$ cat src/rtl/led_pattern_scheduler.sv
// LED pattern scheduler: steps through a 4-entry {colour, dwell} table,
// either manually while paused or on a millisecond timebase while running.
module led_pattern_scheduler #(
  parameter int unsigned TICK_DIV = 12000,
  parameter int unsigned DWELL_W  = 8
) (
  input  logic               clk,
  input  logic               rst,
  input  logic               play_pulse,
  input  logic               step_pulse,
  input  logic               wr_en,
  input  logic [1:0]         wr_addr,
  input  logic [2:0]         wr_color,
  input  logic [DWELL_W-1:0] wr_dwell,
  output logic [2:0]         rgb,
  output logic               running,
  output logic [1:0]         step_idx
);

  localparam int unsigned    PreW   = (TICK_DIV > 1) ? $clog2(TICK_DIV) : 1;
  localparam logic [PreW-1:0] PreMax = PreW'(TICK_DIV - 1);

  // Two legal codes out of four so a corrupted register is detectable.
  typedef enum logic [1:0] {
    StPaused  = 2'b01,
    StRunning = 2'b10
  } state_e;

  state_e             state_q, state_d;
  logic [1:0]         step_q, step_d;
  logic [PreW-1:0]    pre_q, pre_d;
  logic [DWELL_W-1:0] ms_q, ms_d;

  logic [2:0]         color_q [4];
  logic [DWELL_W-1:0] dwell_q [4];

  logic [DWELL_W-1:0] dwell_cur;
  logic [DWELL_W:0]   dwell_eff;
  logic [DWELL_W:0]   ms_inc;

  // Dwell of zero is treated as one millisecond; the table read is pre-write.
  always_comb begin
    dwell_cur = dwell_q[step_q];
    dwell_eff = (dwell_cur == '0) ? (DWELL_W + 1)'(1) : {1'b0, dwell_cur};
    ms_inc    = {1'b0, ms_q} + (DWELL_W + 1)'(1);
  end

  // Next-state: play toggles and wins over everything, then step/advance.
  always_comb begin
    state_d = state_q;
    step_d  = step_q;
    pre_d   = pre_q;
    ms_d    = ms_q;
    case (state_q)
      StPaused: begin
        pre_d = '0;
        if (play_pulse) begin
          state_d = StRunning;
          ms_d    = '0;
        end else if (step_pulse) begin
          step_d = step_q + 2'd1;
          ms_d   = '0;
        end
      end
      StRunning: begin
        if (play_pulse) begin
          state_d = StPaused;
          pre_d   = '0;
          ms_d    = '0;
        end else if (pre_q == PreMax) begin
          // Millisecond tick: prescaler wraps, dwell accounting advances.
          pre_d = '0;
          if (ms_inc >= dwell_eff) begin
            step_d = step_q + 2'd1;
            ms_d   = '0;
          end else begin
            ms_d = ms_inc[DWELL_W-1:0];
          end
        end else begin
          pre_d = pre_q + PreW'(1);
        end
      end
      default: begin
        state_d = StPaused;
        pre_d   = '0;
        ms_d    = '0;
      end
    endcase
  end

  // Control state registers with asynchronous reset.
  always_ff @(posedge clk or posedge rst) begin
    if (rst) begin
      state_q <= StPaused;
      step_q  <= 2'd0;
      pre_q   <= '0;
      ms_q    <= '0;
    end else begin
      state_q <= state_d;
      step_q  <= step_d;
      pre_q   <= pre_d;
      ms_q    <= ms_d;
    end
  end

  // Pattern table: reset to R, G, B, off at 250 ms each; writable in any state.
  always_ff @(posedge clk or posedge rst) begin
    if (rst) begin
      color_q[0] <= 3'b001;
      color_q[1] <= 3'b010;
      color_q[2] <= 3'b100;
      color_q[3] <= 3'b000;
      dwell_q[0] <= DWELL_W'(250);
      dwell_q[1] <= DWELL_W'(250);
      dwell_q[2] <= DWELL_W'(250);
      dwell_q[3] <= DWELL_W'(250);
    end else if (wr_en) begin
      color_q[wr_addr] <= wr_color;
      dwell_q[wr_addr] <= wr_dwell;
    end
  end

  // Outputs: LED drive is active-low and follows the table combinationally.
  always_comb begin
    rgb      = ~color_q[step_q];
    running  = (state_q == StRunning);
    step_idx = step_q;
  end

endmodule

$ cat config.mk
export PLATFORM = ihp-sg13g2
export DESIGN_NAME = led_pattern_scheduler
export DESIGN_NICKNAME = d
export VERILOG_FILES = /design/src/rtl/led_pattern_scheduler.sv
export SDC_FILE = /design/constraint.sdc
export NUM_CORES = 1
export LEC_CHECK = 0
export BUFFER_PORTS_ARGS = -buffer_cell sg13g2_buf_2
export CAP_MARGIN = 20
export CORE_ASPECT_RATIO = 0.9
export CORE_UTILIZATION = 25
export DETAILED_ROUTE_END_ITERATION = 16
export PLACE_DENSITY = 0.51
export RECOVER_POWER = 50
export SLEW_MARGIN = 5
export SYNTH_ARGS = -nofsm -noshare
export SYNTH_HDL_FRONTEND = slang
export SYNTH_SLANG_ARGS = --single-unit
$ cat constraint.sdc
create_clock -name clk -period 2.2 [get_ports clk]
set_input_delay 0.22 -clock clk [delete_from_list [all_inputs] [get_ports clk]]
set_output_delay 0.22 -clock clk [all_outputs]
set_load 0.005 [all_outputs]
## Word level (Yosys, flattened, before mapping)

Index checks and enable logic that the tools add are counted.

- Flip-flop bits (word level): 70
- Output and inout bits: 6
- Word-level logic and storage cells: 71

- Equality and inequality tests: 12
- Add/subtract/negate cells: 3
- Bitwise operators: 3
- Reduce and logical (&&, ||, !) cells: 6
- Order comparisons: 4
- Muxes and demuxes: 31

Operators with widths:

| kind | count |
|---|---|
| 2-to-1 mux 8 bit | 9 |
| 2-to-1 mux 14 bit | 3 |
| bitwise mux 32 bit | 1 |
| binary-select mux 8 bit (select 2 bit) | 1 |
| demux 8 bit (select 2 bit) | 1 |
| case mux 8 bit (2 select lines) | 1 |
| adder 14 x 1 -> 14 bit (second input constant) | 1 |
| == test 14 bit (second input constant) | 1 |
| 2-to-1 mux 2 bit | 7 |
| bitwise mux 12 bit | 1 |
| inequality test 2 bit (second input constant) | 5 |
| adder 8 x 1 -> 9 bit (second input constant) | 1 |
| greater-or-equal comparator 9 x 8 -> 1 bit | 1 |
| 2-to-1 mux 3 bit | 3 |
| zero test 8 bit | 1 |
| case mux 2 bit (2 select lines) | 2 |
| binary-select mux 3 bit (select 2 bit) | 1 |
| demux 3 bit (select 2 bit) | 1 |
| greater-or-equal comparator 3 bit (second input constant) | 2 |
| inverter 2 -> 3 bit | 2 |
| AND reduction 6 bit | 1 |
| inequality test 2 x 1 -> 1 bit (second input constant) | 2 |
| AND reduction 2 bit | 2 |
| less-than comparator 3 x 1 -> 1 bit (second input constant) | 1 |
| other kinds (8) | 8 |

## Logic depth before layout (Yosys ltp)

Gate-level depths: netlist (run 1).

- Depth after elaboration: 11
- Mapped depth: 12
- Depth with buffers taken out: 9

## Worst setup path after synthesis (run 1)

No wires, ideal clock.

- Kind: register -> register
- From: reg step_q[1], in the netlist step_idx[1]
- To: reg ms_q[6]
- Setup time: 126 ps
- Cell stages (with the launch flop): 13
- Setup slack: 371 ps
- Arrival: 1702 ps
- Period minus slack after synthesis: 1829 ps
- Path through: dfrbpq_1 -> buf_16 -> buf_16 -> mux4_1 -> o21ai_1 -> a21oi_1 -> a221oi_1 -> a221oi_1 -> nor4_2 -> o21ai_1 -> buf_4 -> o21ai_1 -> nand3_1

- Longest elaborated chain between the ends: 11

Ends and longest elaborated chain:

| item | RTL line | RTL |
|---|---|---|
| from (decl) | 30 | `logic [1:0] step_q, step_d;` |
| from (signal assigned) | 100 | `step_q <= step_d;` |
| inverter 2 -> 3 bit (implied by the code) (*) | 43 | `dwell_cur = dwell_q[step_q];` |
| binary-select mux 8 bit (select 2 bit) (*) | 43 |  |
| 2-to-1 mux 8 bit (implied by the code) (*) (2 in a row) | 43 |  |
| zero test 8 bit | 44 | `dwell_eff = (dwell_cur == '0) ? (DWELL_W + 1)'(1) : {1'b0, dwell_cur};` |
| 2-to-1 mux 8 bit (*) | 44 |  |
| greater-or-equal comparator 9 x 8 -> 1 bit (*) | 73 | `if (ms_inc >= dwell_eff) begin` |
| 2-to-1 mux 8 bit (*) | 73 |  |
| 2-to-1 mux 8 bit (*) | 70 | `end else if (pre_q == PreMax) begin` |
| 2-to-1 mux 8 bit (*) | 66 | `if (play_pulse) begin` |
| case mux 8 bit (2 select lines) (*) | 54 | `case (state_q)` |
| to (signal assigned) | 102 | `ms_q <= ms_d;` |
| to (decl) | 32 | `logic [DWELL_W-1:0] ms_q, ms_d;` |

Mark *: on every way between the ends. The rest lies on a longest branch, timed or not. The select of a mux whose other input is x is not followed.
A chain may end at the register's enable or synchronous reset.

## Worst setup path after layout (run 1)

- From: reg step_q[1], in the netlist step_idx[1]
- To: reg step_q[0], in the netlist step_idx[0]

- Longest elaborated chain between the ends: 9

Ends and longest elaborated chain:

| item | RTL line |
|---|---|
| inverter 2 -> 3 bit (implied by the code) (*) | 43 |
| binary-select mux 8 bit (select 2 bit) (*) | 43 |
| 2-to-1 mux 8 bit (implied by the code) (*) (2 in a row) | 43 |
| zero test 8 bit | 44 |
| 2-to-1 mux 8 bit (*) | 44 |
| greater-or-equal comparator 9 x 8 -> 1 bit (*) | 73 |
| inequality test 2 x 1 -> 1 bit (no line) (*) | n/a |
| AND reduction 6 bit (no line) (*) | n/a |

Marks and branches as above.

==> results.sh, run 1 <==
export IMPL_status="finished with violations"
export IMPL_violations="fanout limit"
export IMPL_power_density_nw_per_um2=558.2
export IMPL_cts_made_buffers=17
export IMPL_drt_wl_total_um=11860
export IMPL_vias_per_cell=6.506
export IMPL_syn2layout_area_growth_pct=16.45
export IMPL_place_congestion=0.4740
export IMPL_path_class="flop to flop"
export IMPL_fmax_mhz=498.5
export IMPL_row_count=40
export IMPL_io_pins=24
export IMPL_die_x_um=206.4
export IMPL_tapCellCount=0
export IMPL_drtIter0Drc=113
export IMPL_clk_pin_slew_worst_paths_ns=0.03
export IMPL_htree_levels=4
export IMPL_dieHeight_um=189.2
export IMPL_yosysTopAreaCellShare=0.5190
export IMPL_layout_min_cycle_time_ns=2.006
export IMPL_antenna_left=0
export IMPL_required_ns=2.34
export IMPL_critical_path_arrival_ns=2.15
export IMPL_overflow=0
export IMPL_rsz0062_at_grt="no"
export IMPL_ctsLongestPathBuffers=2
export IMPL_finalClockSkew_ns=0.005520
export IMPL_drc=0
export IMPL_syn_num_nets=377
export IMPL_vias=2817
export IMPL_fin_cells=433
export IMPL_yosysWarningCount=1
export IMPL_final_common_cell="dfrbpq_1"
export IMPL_end_kind="flop"
export IMPL_dp_cells=405
export IMPL_yosys_area_top_type="dfrbpq_1"
export IMPL_dieArea_um2=39050
export IMPL_avgSynthCellArea_um2=18.41
export IMPL_ys_types=30
export IMPL_hold_path_class="input port to flop"
export IMPL_syn_area_um2=6608
export IMPL_place_hpwl_um=8894
export IMPL_startpoint_type="flop"
export IMPL_setup_viol=0
export IMPL_yosysSeqAreaShare=0.5190
export IMPL_nNetsFinal=443
export IMPL_peakVddDrop_uv=11940
export IMPL_clkPwrFrac=0.364
export IMPL_clk_latency_ns=0.30
export IMPL_holdBufCountCts=0
export IMPL_mostFrequentLayoutCells="70 x dfrbpq_1, 58 x o21ai_1, 44 x nand2_1"
export IMPL_p_comb_frac=0.159
export IMPL_cts_num_sinks=70
export IMPL_fanout_violations=1
export IMPL_cap_viol_max_count=0
export IMPL_grt_pass1_wl_um=19330
export IMPL_timing_setup_tns_ns=0
export IMPL_initial_utilization=0.2558
export IMPL_cts_tree="done"
export IMPL_coreArea_um2=25840
export IMPL_intPower_mw=3.402
export IMPL_period_share=0.9119
export IMPL_tightest_slew_ns=0.3847
export IMPL_leakagePower_nw=1174
export IMPL_synth_area_top_cells="dfrbpq_1 52%, o21ai_1 8.0%, mux4_1 6.3%, mux2_1 4.9%, nand2_1 4.8%"
export IMPL_first_pass_iters=4
export IMPL_cts_resized=0
export IMPL_synth_seq_cells=70
export IMPL_grtUsageTotal=0.04352
export IMPL_antenna_found_initial=0
export IMPL_seqPwrFrac=0.476
export IMPL_slew_viol_final=0
export IMPL_syn_inst=359
export IMPL_grt_max_degree=17
export IMPL_slew_headroom=0.8466
export IMPL_hold_viol=0
export IMPL_routedWlPerCell_um=27.39
export IMPL_grt_pass1_vias=2990
export IMPL_crit_fanout=8
export IMPL_drive_gt1_frac=0.09700
export IMPL_antenna_cells=0
export IMPL_cts_root_buffer="buf_8"
export IMPL_port_buffers=23
export IMPL_p_sw_frac=0.2078
export IMPL_p_sw_uw=892.8
[synth_stat cells]
| cell type | instances |
|---|---|
| dfrbpq_1 | 70 |
| o21ai_1 | 58 |
| nand2_1 | 44 |
| nor2_1 | 33 |
| inv_1 | 18 |
| mux2_1 | 18 |
| mux4_1 | 11 |
| buf_1 | 10 |
| nand3_1 | 10 |
| and2_1 | 9 |
| nor3_1 | 9 |
| xor2_1 | 7 |
| a21oi_1 | 6 |
| a221oi_1 | 6 |
| a22oi_1 | 6 |
| and4_1 | 6 |
| nand2b_1 | 6 |
| xnor2_1 | 6 |
| a21o_1 | 3 |
| buf_2 | 3 |
| buf_4 | 3 |
| nand4_1 | 3 |
| or4_1 | 3 |
| buf_16 | 2 |
| nand2_2 | 2 |
| nand3b_1 | 2 |
| nor2b_1 | 2 |
| nor4_1 | 1 |
| nor4_2 | 1 |
| or3_1 | 1 |
[power groups by stage]
stage	clock [mW]	sequential, mW	combinational (mW)
6_report	1.57	2.05	0.684
5_1_grt	1.64	2.07	0.763
4_1_cts	1.59	2.05	0.696
3_3_place_gp	0	2.06	0.682
3_5_place_dp	0	2.06	0.690
2_1_floorplan	0	2.02	0.570
[area by class of cell]
type                       instances  area, um2
clock inverter                    10      54.43
clock buffer                      17      749.3
inverter                          18      97.98
multi-input combinational        253       2847
sequential                        70       3429
fill                            1730      18140
timing repair buffer              65      517.1
[critical path, stage by stage (launching register included)]
cell	delay (ns)
dfrbpq_1	0.18
buf_4	0.14
buf_1	0.15
mux4_1	0.28
nor2b_1	0.09
nor3_1	0.10
a221oi_1	0.09
a221oi_1	0.20
nor4_2	0.11
a221oi_1	0.18
buf_1	0.14
or4_1	0.09
nand3_1	0.12
[path summary, 6_finish.rpt]
check                      cells past startpoint  slack, ns   startpoint          end
setup / recovery                              12       0.19  step_idx[1]  step_idx[0]
hold / removal                                 2        0.1  wr_color[0]   color_q[9]
setup reg to reg                              12       0.19  step_idx[1]  step_idx[0]
max in group asynchronous                      5       1.24          rst      ms_q[7]
hold reg to reg                                2       0.28  dwell_q[15]  dwell_q[15]
min in group asynchronous                      2       0.22          rst     pre_q[2]
[timing repair]
item / CTS / global route
endpoints found under the hold margin: 0 / 0
setup buffers: 0 / 1
endpoints found under the setup margin: 0 / 1
[metrics by stage]
stage	instance area, um2	setup slack (ns)	utilization	total power [mW]	hold slack, ns
CTS	7693	0.1538	0.2978	4.332	0.08164
finish	7695	0.1938	0.2978	4.296	0.09907
global route	7695	0.003229	0.2978	4.472	0.08392
floorplan	6608	0.3714	-	2.595	0.2622
detailed placement	6889	0.1780	0.2666	2.754	0.2773
global placement	6889	0.2113	0.2666	2.742	0.2723
[flip-flops by register name, summed over array words and instances (netlist names)]
register and cells:
color_q 12, dwell_q 32, ms_q 8, pre_q 14, state_q 2, step_idx 2
[layer usage]
metal | GRT usage | wire length, um | vias to the layer above
Metal2 | 0.1015 | 5971 | 1312
Metal5 | 0 | 0 | -
Metal3 | 0.07482 | 5744 | 36
Metal4 | 0 | 147 | 0
Metal1 | - | - | 1469
[cell families (layout without fill, tap and decap cells)]
kind of cell / count (synthesis) / count (layout) / share of synthesized area
multiplexers: 29 / 29 / 0.1129
AO/OA/AOI/OAI: 79 / 79 / 0.1167
AND/OR/NAND/NOR: 132 / 132 / 0.1727
buffers and inverters: 36 / 110 / 0.05025
XOR/XNOR: 13 / 13 / 0.02856
flip-flops: 70 / 70 / 0.5190
Note: power is estimated with default switching activity, not from simulation.
==> run 2, diff against run 1 <==
- ABC_AREA: not set -> 1
==> results.sh, run 2 <==
export IMPL_cts_tree="done"
export IMPL_synth_area_top_cells="dfrbpq_1 53%, nand2_1 10%, o21ai_1 8.9%, inv_1 3.3%, nor2_1 3.3%"
export IMPL_grtUsageTotal=0.04281
export IMPL_yosysWarningCount=1
export IMPL_r2r_start="step_idx[0]"
export IMPL_crit_fanout=8
export IMPL_final_area_um2=7439
export IMPL_path_class="flop to flop"
export IMPL_top_regs="dwell_q x32, pre_q x14, color_q x12"
export IMPL_grt_pass1_vias=2966
export IMPL_routedWlPerCell_um=23.17
export IMPL_clk_pin_slew_worst_paths_ns=0.03
export IMPL_slew_headroom=0.8511
export IMPL_endpoint="ms_q[7]"
export IMPL_reg2reg_depth=18
export IMPL_cts_resized=0
export IMPL_htree_levels=4
export IMPL_place_hpwl_um=8551
export IMPL_avgSynthCellArea_um2=15.34
export IMPL_fmax_mhz=558.5
export IMPL_layout_min_cycle_time_ns=1.790
export IMPL_drt_wl_total_um=11170
export IMPL_dieArea_um2=38180
export IMPL_worstReg2RegEnd="ms_q[7]"
export IMPL_peakVddDrop_uv=9476
export IMPL_r2r_slack_ns=0.41
export IMPL_cts_root_buffer="buf_8"
export IMPL_critical_path_arrival_ns=1.96
export IMPL_syn_area_um2=6428
export IMPL_synth_most_common_cell="nand2_1"
export IMPL_place_area_um2=6641
export IMPL_period_share=0.8139
export IMPL_syn_inst=419
export IMPL_top_register="dwell_q"
export IMPL_grt_pass1_wl_um=18420
export IMPL_fanout_violations=1
export IMPL_largest_reg_flops=32
export IMPL_port_buffers=23
export IMPL_clk_latency_ns=0.29
export IMPL_ctsLongestPathBuffers=2
export IMPL_required_ns=2.37
export IMPL_drc=0
export IMPL_antenna_cells=0
export IMPL_cts_num_sinks=70
export IMPL_vias=2831
export IMPL_n_fill_cell=1666
export IMPL_end_kind="flop"
export IMPL_syn_num_nets=437
export IMPL_status="finished with violations"
export IMPL_drtIter0Drc=87
export IMPL_first_pass_iters=4
export IMPL_row_count=39
export IMPL_syn2layout_area_growth_pct=15.72
export IMPL_ys_types=26
export IMPL_dieHeight_um=187.1
export IMPL_drive_gt1_frac=0.1680
export IMPL_slew_viol_final=0
export IMPL_overflow=0
export IMPL_nNetsFinal=492
export IMPL_setup_slack_ns=0.4095
export IMPL_timing_setup_tns_ns=0
export IMPL_place_congestion=0.4516
export IMPL_antenna_found_initial=0
export IMPL_antenna_left=0
export IMPL_final_common_cell="nand2_1"
export IMPL_power_density_nw_per_um2=561.0
export IMPL_synth_seq_cells=70
export IMPL_coreArea_um2=24840
export IMPL_ys_flop_type="dfrbpq_1"
export IMPL_yosysSeqAreaShare=0.5335
export IMPL_startpoint="step_idx[0]"
export IMPL_yosysTopAreaCellShare=0.5335
export IMPL_tightest_slew_ns=0.3733
export IMPL_setup_viol=0
export IMPL_preCtsSetupSlack_ns=0.4156
export IMPL_yosys_area_top_type="dfrbpq_1"
export IMPL_vias_per_cell=5.873
export IMPL_holdBufCountCts=0
export IMPL_hold_path_class="input port to flop"
export IMPL_cts_made_buffers=17
export IMPL_hold_viol=0
export IMPL_synth_commonest_cells="89 x nand2_1, 70 x dfrbpq_1, 63 x o21ai_1"
export IMPL_startpoint_type="flop"
export IMPL_tapCellCount=0
export IMPL_mostFrequentLayoutCells="89 x nand2_1, 70 x dfrbpq_1, 63 x o21ai_1"
export IMPL_cap_viol_max_count=0
export IMPL_io_pins=24
export IMPL_violations="fanout limit"
export IMPL_die_x_um=204.0
export IMPL_finalClockSkew_ns=0.004498
export IMPL_grt_max_degree=17
export IMPL_initial_utilization=0.2588
export IMPL_leakagePower_nw=1126
export IMPL_rsz0062_at_grt="no"
export IMPL_cts_setup_buffers=0
-- run 2: worst min-delay path by stage --
stage | startpoint | end | slack [ns] | cells past startpoint
floorplan | pre_q[0] | pre_q[0] | 0.26 | 1
global placement | pre_q[0] | pre_q[0] | 0.27 | 1
detailed placement | pre_q[0] | pre_q[0] | 0.28 | 1
CTS | wr_color[1] | color_q[7] | 0.06 | 2
global route | wr_color[2] | color_q[5] | 0.06 | 2
finish | wr_color[1] | color_q[7] | 0.08 | 2
-- run 2: critical path, cell delays in order, from the launching register on --
cell	delay, ns
dfrbpq_1	0.27
buf_1	0.17
buf_1	0.19
a21oi_2	0.09
o21ai_1	0.05
nand2_1	0.08
nand2_1	0.04
nand2_1	0.07
nor2_2	0.07
nor2_2	0.04
nand2_2	0.04
nand2_2	0.04
nand2_2	0.03
nand2_1	0.06
nand2_2	0.04
nand2_2	0.06
nor2_2	0.15
nand4_1	0.13
nand2_1	0.05
-- run 2: per-layer routing --
| metal | global-route usage | vias to the layer above | routed length (um) |
|---|---|---|---|
| Metal5 | 0 | - | 0 |
| Metal4 | 0.0003613 | 0 | 206 |
| Metal2 | 0.1054 | 1258 | 5870 |
| Metal3 | 0.06987 | 40 | 5089 |
| Metal1 | - | 1533 | - |
-- run 2: through the flow --
| step | hold WS, ns | power [mW] | util | cells |
|---|---|---|---|---|
| global route | 0.05507 | 4.369 | 0.2995 | 482 |
| CTS | 0.05874 | 4.217 | 0.2997 | 482 |
| detailed placement | 0.2766 | 2.643 | 0.2674 | 455 |
| finish | 0.07953 | 4.173 | 0.2995 | 482 |
| floorplan | 0.2579 | 2.512 | - | 419 |
| global placement | 0.2685 | 2.631 | 0.2674 | 455 |
-- run 2: cell families after synthesis --
kind of cell	after synthesis	share of synthesized area
buf+inv	66	0.07847
compound gates	82	0.1191
simple gates	195	0.2554
xor+xnor	6	0.01355
flops	70	0.5335
-- run 2: where the power goes --
| part | switching (mW) | total, mW | internal, mW |
|---|---|---|---|
| registers | 0.0734 | 1.99 | 1.92 |
| logic | 0.396 | 0.629 | 0.233 |
| clock network | 0.454 | 1.55 | 1.10 |
| total | 0.923 | 4.17 | 3.25 |
-- run 2: cell type report --
class | instances | area (um2) | share of cell area
flip-flops and latches | 70 | 3429 | 0.4610
multi-input cells | 283 | 2495 | 0.3354
clock buffers | 17 | 749.3 | 0.1007
repair buffers | 54 | 430.0 | 0.05780
inverters | 48 | 281.2 | 0.03780
clock inverters | 10 | 54.43 | 0.007317
==> run 3, diff against run 2 <==
- clock period: 2.2 -> 1.8 ns (I/O delays scaled with it)
==> results.sh, run 3 (synthesis results as in run 2) <==
export IMPL_timing_setup_tns_ns=0
export IMPL_cts_tree="done"
export IMPL_antenna_found_initial=0
export IMPL_ctsLongestPathBuffers=2
export IMPL_wl_metal2_um=5947
export IMPL_largest_reg_flops=32
export IMPL_drive_gt1_frac=0.1790
export IMPL_die_x_um=204.0
export IMPL_multiInputGateArea_um2=2498
export IMPL_hold_viol=0
export IMPL_path_class="flop to flop"
export IMPL_startpoint="step_idx[0]"
export IMPL_dieHeight_um=187.1
export IMPL_peakVddDrop_uv=28790
export IMPL_mostFrequentLayoutCells="88 x nand2_1, 69 x dfrbpq_1, 63 x o21ai_1"
export IMPL_first_pass_iters=4
export IMPL_tapCellCount=0
export IMPL_coreArea_um2=24840
export IMPL_drtIter0Drc=112
export IMPL_routedWlPerCell_um=22.62
export IMPL_grt_pass1_wl_um=17900
export IMPL_final_common_cell="nand2_1"
export IMPL_gr_usage_metal2=0.1043
export IMPL_nNetsFinal=496
export IMPL_grt_busiest_layer="Metal2"
export IMPL_antenna_cells=0
export IMPL_n_fill_cell=1689
export IMPL_cts_root_buffer="buf_8"
export IMPL_antenna_left=0
export IMPL_grt_max_degree=17
export IMPL_layout_min_cycle_time_ns=1.584
export IMPL_required_ns=1.96
export IMPL_period_share=0.8799
export IMPL_wl_metal3_um=4946
export IMPL_utilization=0.3014
export IMPL_port_buffers=23
export IMPL_hold_path_class="input port to flop"
export IMPL_regArea_um2=3431
export IMPL_io_pins=24
export IMPL_place_congestion=0.4542
export IMPL_violations="fanout limit"
export IMPL_rsz0062_at_grt="no"
export IMPL_vias_per_cell=5.835
export IMPL_fanout_violations=1
export IMPL_endpoint="ms_q[1]"
export IMPL_place_hpwl_um=8338
export IMPL_end_kind="flop"
export IMPL_r2r_slack_ns=0.22
export IMPL_top_register="dwell_q"
export IMPL_finalClockSkew_ns=0.004442
export IMPL_grt_pass1_vias=2945
export IMPL_final_area_um2=7486
export IMPL_grt_use_metal3=0.06825
export IMPL_status="finished with violations"
export IMPL_fmax_mhz=631.4
export IMPL_place_area_um2=6673
export IMPL_power_density_nw_per_um2=687.0
export IMPL_initial_utilization=0.2588
export IMPL_syn2layout_area_growth_pct=16.45
export IMPL_routed_wl_metal4_um=100
export IMPL_reg2reg_depth=18
export IMPL_leakagePower_nw=1115
export IMPL_cap_viol_max_count=0
export IMPL_cts_setup_buffers=0
export IMPL_clk_latency_ns=0.30
export IMPL_tightest_slew_ns=0.3496
export IMPL_worstReg2RegEnd="ms_q[1]"
export IMPL_holdBufCountCts=0
export IMPL_clk_pin_slew_worst_paths_ns=0.03
export IMPL_r2r_start="step_idx[0]"
export IMPL_slew_headroom=0.8606
export IMPL_total_power_mw=5.143
export IMPL_drt_wl_total_um=11000
export IMPL_use_metal4=0
export IMPL_top_regs="dwell_q x32, pre_q x14, color_q x12"
export IMPL_cts_made_buffers=17
export IMPL_drc=0
export IMPL_grtUsageTotal=0.04203
export IMPL_htree_levels=4
export IMPL_crit_fanout=8
export IMPL_overflow=0
export IMPL_critical_path_arrival_ns=1.74
export IMPL_vias=2836
export IMPL_setup_viol=0
export IMPL_row_count=39
export IMPL_cts_num_sinks=70
export IMPL_startpoint_type="flop"
export IMPL_dieArea_um2=38180
export IMPL_slew_viol_final=0
==> run 3: routing by layer <==
metal	part of all wire	vias up
Metal2	0.54	1272
Metal3	0.45	27
Metal5	0	-
Metal4	0.0091	0
Metal1	-	1537
==> run 3: area by class of cell <==
cell class                 instances  share of cell area
clock inverter                    10            0.007271
timing repair buffer              58             0.06302
inverter                          48             0.03757
multi-input combinational        283              0.3337
sequential                        70              0.4583
clock buffer                      17              0.1001
==> run 3: timing repair <==
| action | CTS | global route |
|---|---|---|
| resized for setup | 0 | 5 |
| hold endpoints to repair | 0 | 0 |
| endpoints found under the setup margin | 0 | 10 |
==> run 3: stage by stage <==
step / hold slack, ns / cells / setup WS (ns)
detailed placement: 0.2783 / 459 / 0.1178
CTS: 0.01596 / 486 / 0.1096
global placement: 0.2754 / 459 / 0.1428
floorplan: 0.2579 / 419 / 0.1911
global route: 0.006444 / 486 / 0.02093
finish: 0.03067 / 486 / 0.2161
==> run 3: worst min-delay path by stage <==
stage / start / end / slack [ns] / depth (start not counted)
5_1_grt: wr_color[0] / color_q[9] / 0.006 / 2
2_1_floorplan: pre_q[0] / pre_q[0] / 0.26 / 1
6_report: wr_color[0] / color_q[9] / 0.03 / 2
3_5_place_dp: pre_q[0] / pre_q[0] / 0.28 / 1
3_3_place_gp: pre_q[0] / pre_q[0] / 0.28 / 1
4_1_cts: wr_color[0] / color_q[9] / 0.02 / 2
==> run 3: critical path, stage by stage (launching register included) <==
cell and delay (ns):
dfrbpq_2 0.22, buf_4 0.13, buf_1 0.10, nand2_1 0.06, nand3_1 0.05, nand2_2 0.08, nor2_2 0.06, nand3_1 0.07
nand2_1 0.04, nand2_1 0.06, nand2_2 0.04, nand2_2 0.04, nand2_2 0.03, nand2_1 0.06, nand2_2 0.04, nand2_2 0.06
nor2_2 0.15, nand3_1 0.10, o21ai_1 0.06
==> run 3: power breakdown <==
group	switching, mW	internal (mW)	total [mW]
Sequential	0.0757	2.34	2.42
Clock	0.559	1.34	1.91
Combinational	0.509	0.309	0.818
Total	1.14	4.00	5.14
